[src/rtl/decoder_seq.sv]
// -----------------------------------------------------------------------------
// decoder_seq : sequential 3-to-8 (CODE_W-to-2**CODE_W) binary decoder.
//
// Accepts a binary code over a valid/ready handshake and drives the matching
// one-hot output, registered, for HOLD cycles.
// Back-to-back codes are taken with no idle gap between them.
//
// Optional feature (macro DECODER_SEQ_CNT_EN):
//   adds output dec_cnt, a free-running count of accepted codes that wraps
//   at 2**CNT_W and is cleared only by rst.
// -----------------------------------------------------------------------------
module decoder_seq #(
  parameter int CODE_W = 3,
  parameter int HOLD   = 4,
  parameter int CNT_W  = 8
) (
  input  logic                     clk,
  input  logic                     rst,
  input  logic                     en,
  input  logic                     in_valid,
  output logic                     in_ready,
  input  logic [CODE_W-1:0]        i,
  output logic [(2**CODE_W)-1:0]   o,
  output logic                     o_valid,
`ifdef DECODER_SEQ_CNT_EN
  output logic [CNT_W-1:0]         dec_cnt,
`endif
  output logic                     busy
);

  localparam int OUT_W  = 2**CODE_W;
  // HOLD is limited to 1..255, so an 8-bit down-counter always suffices.
  localparam int HOLD_W = 8;
  localparam logic [HOLD_W-1:0] HOLD_RELOAD = HOLD_W'(HOLD - 1);

  typedef enum logic [0:0] {
    ST_IDLE = 1'b0,
    ST_HOLD = 1'b1
  } state_t;

  state_t              state_q;
  logic [HOLD_W-1:0]   hold_cnt_q;
  logic [OUT_W-1:0]    o_q;
  logic                o_valid_q;
  logic                busy_q;
  logic                accept_d;
  logic [OUT_W-1:0]    onehot_d;

  // Binary code to one-hot; every code value maps to exactly one bit.
  function automatic logic [OUT_W-1:0] decode(input logic [CODE_W-1:0] code);
    logic [OUT_W-1:0] one;
    one    = {{(OUT_W-1){1'b0}}, 1'b1};
    decode = one << code;
  endfunction

  // Ready in IDLE, or in HOLD once the last hold cycle is reached; never under reset.
  assign in_ready = en && !rst &&
                    ((state_q == ST_IDLE) || (hold_cnt_q == {HOLD_W{1'b0}}));
  assign accept_d = in_valid && in_ready;
  assign onehot_d = decode(i);

  assign o       = o_q;
  assign o_valid = o_valid_q;
  assign busy    = busy_q;

  // Decode FSM: state, hold counter and registered outputs.
  always_ff @(posedge clk or posedge rst) begin
    if (rst) begin
      state_q    <= ST_IDLE;
      hold_cnt_q <= {HOLD_W{1'b0}};
      o_q        <= {OUT_W{1'b0}};
      o_valid_q  <= 1'b0;
      busy_q     <= 1'b0;
    end else if (!en) begin
      // Disable aborts any hold in progress; it is not resumed later.
      state_q    <= ST_IDLE;
      hold_cnt_q <= {HOLD_W{1'b0}};
      o_q        <= {OUT_W{1'b0}};
      o_valid_q  <= 1'b0;
      busy_q     <= 1'b0;
    end else begin
      case (state_q)
        ST_IDLE: begin
          if (accept_d) begin
            state_q    <= ST_HOLD;
            hold_cnt_q <= HOLD_RELOAD;
            o_q        <= onehot_d;
            o_valid_q  <= 1'b1;
            busy_q     <= 1'b1;
          end else begin
            state_q    <= ST_IDLE;
            hold_cnt_q <= {HOLD_W{1'b0}};
            o_q        <= {OUT_W{1'b0}};
            o_valid_q  <= 1'b0;
            busy_q     <= 1'b0;
          end
        end
        ST_HOLD: begin
          if (hold_cnt_q != {HOLD_W{1'b0}}) begin
            hold_cnt_q <= hold_cnt_q - 8'd1;
          end else if (accept_d) begin
            // Chain straight into the next code with no zero cycle.
            hold_cnt_q <= HOLD_RELOAD;
            o_q        <= onehot_d;
            o_valid_q  <= 1'b1;
            busy_q     <= 1'b1;
          end else begin
            state_q    <= ST_IDLE;
            o_q        <= {OUT_W{1'b0}};
            o_valid_q  <= 1'b0;
            busy_q     <= 1'b0;
          end
        end
        default: begin
          state_q    <= ST_IDLE;
          hold_cnt_q <= {HOLD_W{1'b0}};
          o_q        <= {OUT_W{1'b0}};
          o_valid_q  <= 1'b0;
          busy_q     <= 1'b0;
        end
      endcase
    end
  end

`ifdef DECODER_SEQ_CNT_EN
  logic [CNT_W-1:0] dec_cnt_q;

  assign dec_cnt = dec_cnt_q;

  // Accept counter: wraps naturally, unaffected by en.
  always_ff @(posedge clk or posedge rst) begin
    if (rst) begin
      dec_cnt_q <= {CNT_W{1'b0}};
    end else if (accept_d) begin
      dec_cnt_q <= dec_cnt_q + {{(CNT_W-1){1'b0}}, 1'b1};
    end else begin
      dec_cnt_q <= dec_cnt_q;
    end
  end
`endif

endmodule

[config.mk]
export PLATFORM = asap7
export DESIGN_NAME = decoder_seq
export DESIGN_NICKNAME = d
export VERILOG_FILES = /design/src/rtl/decoder_seq.sv
export SDC_FILE = /design/constraint.sdc
export NUM_CORES = 1
export LEC_CHECK = 0
export BUFFER_PORTS_ARGS = -buffer_cell BUFx2_ASAP7_75t_R
export CAP_MARGIN = 20
export CORE_UTILIZATION = 43
export CORNER = TC
export DETAILED_ROUTE_END_ITERATION = 10
export GPL_ROUTABILITY_DRIVEN = 0
export HOLD_SLACK_MARGIN = 8.0
export PLACE_DENSITY = 0.74
export SYNTH_ARGS = -nofsm -noshare
export SYNTH_HDL_FRONTEND = slang
export SYNTH_SLANG_ARGS = --single-unit
[constraint.sdc]
# times in ps, capacitances in fF
create_clock -name clk -period 205 [get_ports clk]
set_input_delay 41 -clock clk [delete_from_list [all_inputs] [get_ports clk]]
set_output_delay 41 -clock clk [all_outputs]
set_load 10 [all_outputs]
==> out/summary.txt, run 1 <==
status: finished with violations
failing checks: negative setup slack
final setup TNS: -400.2 ps
post-synthesis cell area: 12.54 µm²
Final ANT Viol Nets: 0
CP peak stage delay: 66 ps
crit path DAT: 224 ps
slew at the pin closest to its max-slew limit: 51.85 ps
area share of the largest cell type after synthesis: 0.5442
Post-Place Cells: 165
area grow syn2layout: 43.14%
internal power: 117.0 µW
crit start category: flop
clock power share: 0.359
chip width: 7.400 µm
max cap viols: 0
num rows: 19
library cells used by synthesis: 23
full die area: 54.76 µm²
fillers: 157
Layout Nets: 142
Crit Path Category: reg2out
post-route cell area: 17.95 µm²
fin cells: 172
Tcrit/Tclk final: 1.292
crit path max-delay cell type: DFFASRHQNx1
relative slew slack: 0.8380
Fmax: 3.775 GHz
Top Family by Delay on Critical Path: simple AND/OR/NAND/NOR gates
CTS tree: built
H-tree depth: 1
first-pass GRT wire length: 378 µm
Period minus WS final: 264.9 ps
largest net degree at the start of global routing: 15
port bufs: 17
Synth Instances: 80
Die Y-Extent: 7.400 µm
most common cell after layout, fill and taps aside: BUFx3
wire per inst: 1.366 µm
vias per inst: 5.581
core area: 27.43 µm²
DRT iter0 DRCs: 23
DR WL M3: 123 µm
DR WL M4: 12 µm
multi-input logic area: 5.016 µm²
Final setup viols: 18
#FFs+latches synth: 18
root buffer cell: BUFx2
Clock Sinks: 18
Worst Hold Slack: 13.27 ps
maximum clock insertion buffer count: 2
Syn. warnings: 1
vias: 960
GRT Overall Usage: 0.05627
cell area after placement: 16.99 µm²
Reg area: 6.823 µm²
top post-synthesis cells by area: DFFASRHQNx1, AO32x1, INVx1
cts bufs inserted: 3
clock latency on the worst-skew pair: 45 ps
Hold Violations, Final: 0
Synth area leader: DFFASRHQNx1
Gate power share: 0.282
Worst Hold Class: in2async
boundary pin count: 18
Reg clk slew, reported paths: 31 ps
drt pass-1 iters: 3
Sw Ratio: 0.3358
CP Buf/Inv Count: 1
crit path max fanout: 2
Power Total: 176.2 µW
# diodes: 0
vias in the first global route: 944
final worst slack: -59.88 ps
Pins Over Slew Limit: 0
PwrDens: 9818 mW/mm²
DRC Markers: 0
commonest non-fill, non-tap cells in the layout: BUFx3, DFFASRHQNx1, TIEHIx1
fin util: 0.6544
Sequential Power Share: 0.359
Mean Syn Cell Area: 0.1567 µm²
cell breakdown of the critical path: AND4x2, AO21x2, AND3x4, BUFx12f
unrepaired setup endpoints after global routing: yes
net load switching power: 59.17 µW
Pleak: 14.22 nW
register area share after synthesis: 0.5442
Post-DP HPWL: 186.5 µm
clock skew: 3.279 ps
Initial Utilization: 0.4572
CTS Hold Buffers Added: 0
gr ovfl total: 0
Crit. End Element: output pin
Total Wirelength: 235 µm
M2 WL: 86 µm
Crit path required time: 164 ps
fraction of final layout cells with drive strength greater than 1: 0.4403
Worst VDD drop: 4.824 mV
Place WS: -19.54 ps
## worst register-to-register path, stage by stage (launching register included)
cell,delay (ps)
DFFASRHQNx1,66
AND4x2,40
BUFx3,20
BUFx6f,16
AOI211x1,24
BUFx3,32
AO32x1,32
## what timing repair did
item                       4_1_cts  5_1_grt
setup buffers                    1        2
setup endpoints to repair       18       19
gates cloned                     1        0
gates resized for setup          9        2
pin swaps                        5        4
## registers in the layout, summed over array words and instances, names as in the netlist
register,flops
state_q,1
hold_cnt_q,8
o_valid,1
o,8
## per-layer routing
metal  part of all wire  global-route usage
M6                    0                   0
M5                0.055             0.03263
M3                 0.52              0.1154
M2                 0.37              0.1170
M7                    0                   0
M4                0.051             0.01117
## cell usage after synthesis
library cell and instances:
INVx1 16, AND2x2 4, DFFASRHQNx1 18, AND4x1 2
AOI211x1 1, AOI21x1 2, AND3x1 6, AND5x1 1
OR2x2 1, XNOR2x2 3, AND4x2 3, BUFx2 1
AO22x2 1, AO32x1 8, AO22x1 1, OA22x2 2
TIEHIx1 1, NOR2x1 3, OA21x2 2, NAND2x1 1
BUFx6f 1, OR3x1 1, AO21x1 1
## final cells by class
type / instances / share of cell area
tap: 38 / 0.06174
timing repair buffer: 35 / 0.1730
clock buffer: 4 / 0.02193
tie: 18 / 0.04387
sequential: 18 / 0.3802
multi-input combinational: 43 / 0.2794
inverter: 16 / 0.03980
## path summary, 6_finish.rpt
path | startpoint | end | slack, ps | cells after the start
setup / recovery | hold_cnt_q[0] | in_ready | -60 | 4
hold reg to reg | o[3] | o[3] | 66 | 2
max in group asynchronous | rst | hold_cnt_q[5] | 164 | 3
hold / removal | rst | o[0] | 13 | 3
setup reg to reg | hold_cnt_q[0] | o[5] | -29 | 6
min in group clk | i[0] | o[4] | 30 | 3
## cell families after synthesis
| group | count (synthesis) | share of synthesized area |
|---|---|---|
| and+or+nand+nor | 22 | 0.1651 |
| xor gates and xnor gates | 3 | 0.03837 |
| AOI/OAI and AO/OA | 18 | 0.1756 |
| DFF | 18 | 0.5442 |
| other | 1 | 0.003488 |
| buffers and inverters | 18 | 0.07326 |
## power groups by stage
stage / combinational [mW] / sequential, mW / clock, mW
2_1_floorplan: 0.0303 / 0.0666 / 0
3_3_place_gp: 0.0435 / 0.0653 / 0
3_5_place_dp: 0.0441 / 0.0654 / 0
4_1_cts: 0.0484 / 0.0632 / 0.0637
5_1_grt: 0.0520 / 0.0633 / 0.0665
6_report: 0.0497 / 0.0632 / 0.0633
No activity file was read; power rests on OpenSTA's default activity.
==> run 2, diff against run 1 <==
--- a/config.mk
+++ b/config.mk
@@ -11,6 +11,7 @@
 export CORNER = TC
 export DETAILED_ROUTE_END_ITERATION = 10
 export GPL_ROUTABILITY_DRIVEN = 0
+export GPL_TIMING_DRIVEN = 0
 export HOLD_SLACK_MARGIN = 8.0
 export PLACE_DENSITY = 0.74
 export SYNTH_ARGS = -nofsm -noshare
==> run 2 against run 1 <==
Compared with the run above:
- the flow still finishes with violations (negative setup slack)
- non-clock buffer count down 1
- worst hold slack worse by 4.6 ps
- die area stayed put
- total power fell by 1.0%
- first-iteration DRC count rose by 35%
- clock power about the same
- register-to-register slack improved by 17 ps
- cell area rose by 0.97%
- clock skew grew 0.41 ps
- cell count fell by 0.58%
- combinational power fell by 4.6%
- fmax shrank 1.1%
==> out/summary.txt, run 2 (synthesis results as in run 1) <==
Worst Hold Class: in2async
crit path DAT: 227 ps
vias in the first global route: 910
vias per inst: 5.579
PwrDens: 9624 mW/mm²
boundary pin count: 18
status: finished with violations
unrepaired setup endpoints after global routing: yes
final setup TNS: -169.1 ps
area grow syn2layout: 44.53%
# diodes: 0
Worst Hold Slack: 8.649 ps
Period minus WS final: 267.8 ps
cell area after placement: 15.89 µm²
crit start category: flop
R2R Setup Slk: -12 ps
DRC Markers: 0
H-tree depth: 1
Pins Over Slew Limit: 0
CP peak stage delay: 65 ps
failing checks: negative setup slack
top layer in use: M5
Worst VDD drop: 5.435 mV
Total Wirelength: 229 µm
Layout Nets: 141
post-route cell area: 18.12 µm²
Pleak: 14.68 nW
core area: 27.43 µm²
fin util: 0.6608
DR WL M4: 18 µm
slew at the pin closest to its max-slew limit: 90.28 ps
Crit path required time: 164 ps
drt pass-1 iters: 4
most common cell after layout, fill and taps aside: BUFx3
final worst slack: -62.80 ps
cts bufs inserted: 3
crit path max-delay cell type: DFFASRHQNx1
Clock Sinks: 18
Hold Violations, Final: 0
worst r2r src: hold_cnt_q[0]
Final setup viols: 13
wire per inst: 1.339 µm
root buffer cell: BUFx2
max cap viols: 0
Crit Path Category: reg2out
Post-DP HPWL: 160.7 µm
num rows: 19
GRT Overall Usage: 0.05449
clock skew: 3.689 ps
cell breakdown of the critical path: AND4x2, AO21x2, AND3x4, BUFx12f
M2 WL: 74 µm
first-pass GRT wire length: 368 µm
full die area: 54.76 µm²
worst r2r path cells: 5
Initial Utilization: 0.4572
port bufs: 17
vias: 954
RR Endpoint: o[4]
commonest non-fill, non-tap cells in the layout: BUFx3, DFFASRHQNx1, TIEHIx1
Reg clk slew, reported paths: 32 ps
fraction of final layout cells with drive strength greater than 1: 0.4436
Fmax: 3.734 GHz
maximum clock insertion buffer count: 2
gr ovfl total: 0
chip width: 7.400 µm
Tcrit/Tclk final: 1.306
DR WL M3: 120 µm
Die Y-Extent: 7.400 µm
clock latency on the worst-skew pair: 45 ps
relative slew slack: 0.7179
Final ANT Viol Nets: 0
crit path max fanout: 3
CTS Hold Buffers Added: 0
CTS tree: built
DRT iter0 DRCs: 31
largest net degree at the start of global routing: 23
Crit. End Element: output pin
run 2: cell count changes in the layout (fill, tap and decap cells not counted):
cell | previous run | this run
BUFx2 | 16 | 14
AND5x1 | 1 | 0
AND5x2 | 0 | 1
AO22x1 | 0 | 1
AO22x2 | 2 | 1
BUFx6f | 1 | 2
INVx1 | 15 | 14
INVx2 | 1 | 2
run 2: how the worst max path moves through the flow:
stage	start	end	slack, ps	cells past startpoint
2_1_floorplan	hold_cnt_q[0]	in_ready	-29	3
3_3_place_gp	hold_cnt_q[0]	in_ready	-63	4
3_5_place_dp	hold_cnt_q[0]	in_ready	-64	4
4_1_cts	hold_cnt_q[6]	in_ready	-65	4
5_1_grt	hold_cnt_q[6]	in_ready	-71	4
6_report	hold_cnt_q[7]	in_ready	-63	4
run 2: routing by layer:
metal,vias to the layer above,track usage
M1,367,-
M2,520,0.1115
M3,52,0.1148
M4,15,0.008779
M5,0,0.03181
M6,0,0
M7,-,0
run 2: what timing repair did:
action	in CTS	in global routing
endpoints found under the setup margin	20	22
pin swaps	3	1
gates resized for setup	10	4
setup buffers	12	3
run 2: area by class of cell:
cell class              instances  area (µm²)
fillers                       126       9.302
flip-flops and latches         18       6.823
multi-input cells              43       5.176
repair buffers                 32       2.872
well taps                      38       1.108
tie cells                      18      0.7873
inverters                      16      0.7290
clock buffers                   4      0.3937
plain buffers                   2      0.2333
run 2: critical path, delay by kind of cell, from the launching register on:
family	cells	cell delay, ps
AOI/OAI and AO/OA	1	27
buffers and inverters	1	20
DFF	1	65
and+or+nand+nor	2	68
run 2: stage by stage:
step | setup WS [ps] | instances | power, mW
2_1_floorplan | -28.66 | 97 | 0.09693
3_3_place_gp | -63.15 | 152 | 0.1036
3_5_place_dp | -63.68 | 152 | 0.1039
4_1_cts | -64.99 | 168 | 0.1737
5_1_grt | -70.79 | 171 | 0.1806
6_report | -62.80 | 171 | 0.1744
run 2: report_power, final:
group	total (mW)	switching, mW	internal (mW)
sequential	0.0637	0.00168	0.0620
clock	0.0634	0.0319	0.0314
combinational	0.0474	0.0252	0.0222
==> run 3, diff against run 2 <==
==> constraint.sdc (replaced) <==
# times in ps, capacitances in fF
create_clock -name clk -period 205 [get_ports clk]
set_input_delay 41 -clock clk [delete_from_list [all_inputs] [get_ports clk]]
set_output_delay 41 -clock clk [all_outputs]
set_load 2 [all_outputs]
==> run 3 against run 2 <==
Compared with the run above:
- register-to-register slack worse by 9 ps
- clock skew down 0.47 ps
- sequential share of layout area up 0.84 points
- die area is the same
- the flow still finishes with violations (negative setup slack)
- wire length increased by 2.6%
==> out/summary.txt, run 3 (synthesis results as in run 1) <==
unrepaired setup endpoints after global routing: yes
drt pass-1 iters: 2
Final setup viols: 18
Worst VDD drop: 4.714 mV
Period minus WS final: 260.1 ps
Worst Hold Class: in2async
Reg area: 6.823 µm²
Crit. End Element: output pin
max cap viols: 0
CP peak stage delay: 66 ps
Pins Over Slew Limit: 0
Clock Sinks: 18
Reg clk slew, reported paths: 29 ps
vias in the first global route: 928
worst r2r src: hold_cnt_q[7]
Worst Setup SP: hold_cnt_q[7]
slew at the pin closest to its max-slew limit: 86.82 ps
core area: 27.43 µm²
cts bufs inserted: 3
first-pass GRT wire length: 365 µm
multi-input logic area: 4.943 µm²
crit path max fanout: 2
DR WL M4: 12 µm
Power Total: 152.4 µW
Top Family by Delay on Critical Path: flip-flops
Hold Violations, Final: 0
status: finished with violations
crit path DAT: 219 ps
# diodes: 0
Pleak: 13.77 nW
Post-DP HPWL: 160.8 µm
failing checks: negative setup slack
DRT iter0 DRCs: 13
fraction of final layout cells with drive strength greater than 1: 0.4444
final worst slack: -55.10 ps
vias: 970
top layer in use: M5
Final ANT Viol Nets: 0
wire per inst: 1.358 µm
Tcrit/Tclk final: 1.269
crit start category: flop
DRC Markers: 0
M2 WL: 81 µm
largest net degree at the start of global routing: 23
gr ovfl total: 0
Initial Utilization: 0.4572
num rows: 19
clock latency on the worst-skew pair: 44 ps
relative slew slack: 0.7287
Fmax: 3.845 GHz
Layout Nets: 144
Crit Path Category: reg2out
Die Y-Extent: 7.400 µm
CP Buf/Inv Count: 1
cell breakdown of the critical path: AND4x2, AO21x2, AND3x1, BUFx3
maximum clock insertion buffer count: 2
clock skew: 3.215 ps
full die area: 54.76 µm²
port bufs: 17
chip width: 7.400 µm
fin util: 0.6465
crit path max-delay cell type: DFFASRHQNx1
DR WL M3: 128 µm
root buffer cell: BUFx2
area grow syn2layout: 41.39%
H-tree depth: 1
fillers: 141
Total Wirelength: 235 µm
Crit path required time: 164 ps
CTS tree: built
vias per inst: 5.607
GRT Overall Usage: 0.05505
PwrDens: 8595 mW/mm²
boundary pin count: 18
commonest non-fill, non-tap cells in the layout: BUFx2, BUFx3, DFFASRHQNx1, TIEHIx1, INVx1
## run 3: cell types whose count changed in the layout (fill, tap and decap cells not counted), sizes merged
cell	previous run	this run
BUF	38	40
## run 3: where the power goes
part	leakage (nW)	switching, mW	internal, mW
clock network	0.205	0.0299	0.0153
registers	2.59	0.00166	0.0620
logic	11.0	0.0207	0.0228
## run 3: final timing paths
check / endpoint / slack, ps / depth (start not counted)
setup / recovery: in_ready / -55 / 4
hold / removal: o_valid / 10 / 2
setup reg to reg: o[6] / -22 / 5
hold reg to reg: o[2] / 67 / 2
max in group asynchronous: hold_cnt_q[1] / 170 / 2
min in group clk: o[0] / 29 / 3
## run 3: cell type report
cell class / count / area share
Tap cell: 38 / 0.06250
Clock buffer: 3 / 0.01234
Tie cell: 18 / 0.04441
Multi-Input combinational cell: 43 / 0.2788
Timing Repair Buffer: 35 / 0.1637
Inverter: 16 / 0.04112
Sequential cell: 18 / 0.3849
Buffer: 2 / 0.01234
## run 3: metal layers
layer	global-route usage	vias to the layer above
M1	-	372
M2	0.1086	541
M3	0.1184	41
M4	0.007981	16
M5	0.03426	0
M6	0	0
M7	0	-
## run 3: what timing repair did
item | 4_1_cts | 5_1_grt
hold buffers | 0 | 0
gates resized for setup | 5 | 3
setup buffers | 14 | 5
gates cloned | 1 | 0
endpoints found under the setup margin | 18 | 19
pin swaps | 15 | 6
## run 3: worst reg2reg max path, delay by kind of cell (launching register included)
kind                   cells  stage delay (ps)
DFF                        1               66
AOI/OAI and AO/OA          2               63
and+or+nand+nor            1               40
buffers and inverters      2               55
## run 3: through the flow
stage          std cells  instance area, µm²  setup TNS (ps)  hold WS (ps)  setup slack (ps)
6_report             173               17.73          -261.7         9.903            -55.10
5_1_grt              173               17.73          -343.7         11.42            -60.85
4_1_cts              170               17.32          -418.6         10.20            -54.96
3_5_place_dp         152               15.66          -445.1         63.68            -44.91
3_3_place_gp         152               15.66          -407.6         63.29            -43.34
2_1_floorplan         97               13.31          -157.6         40.74            -19.63
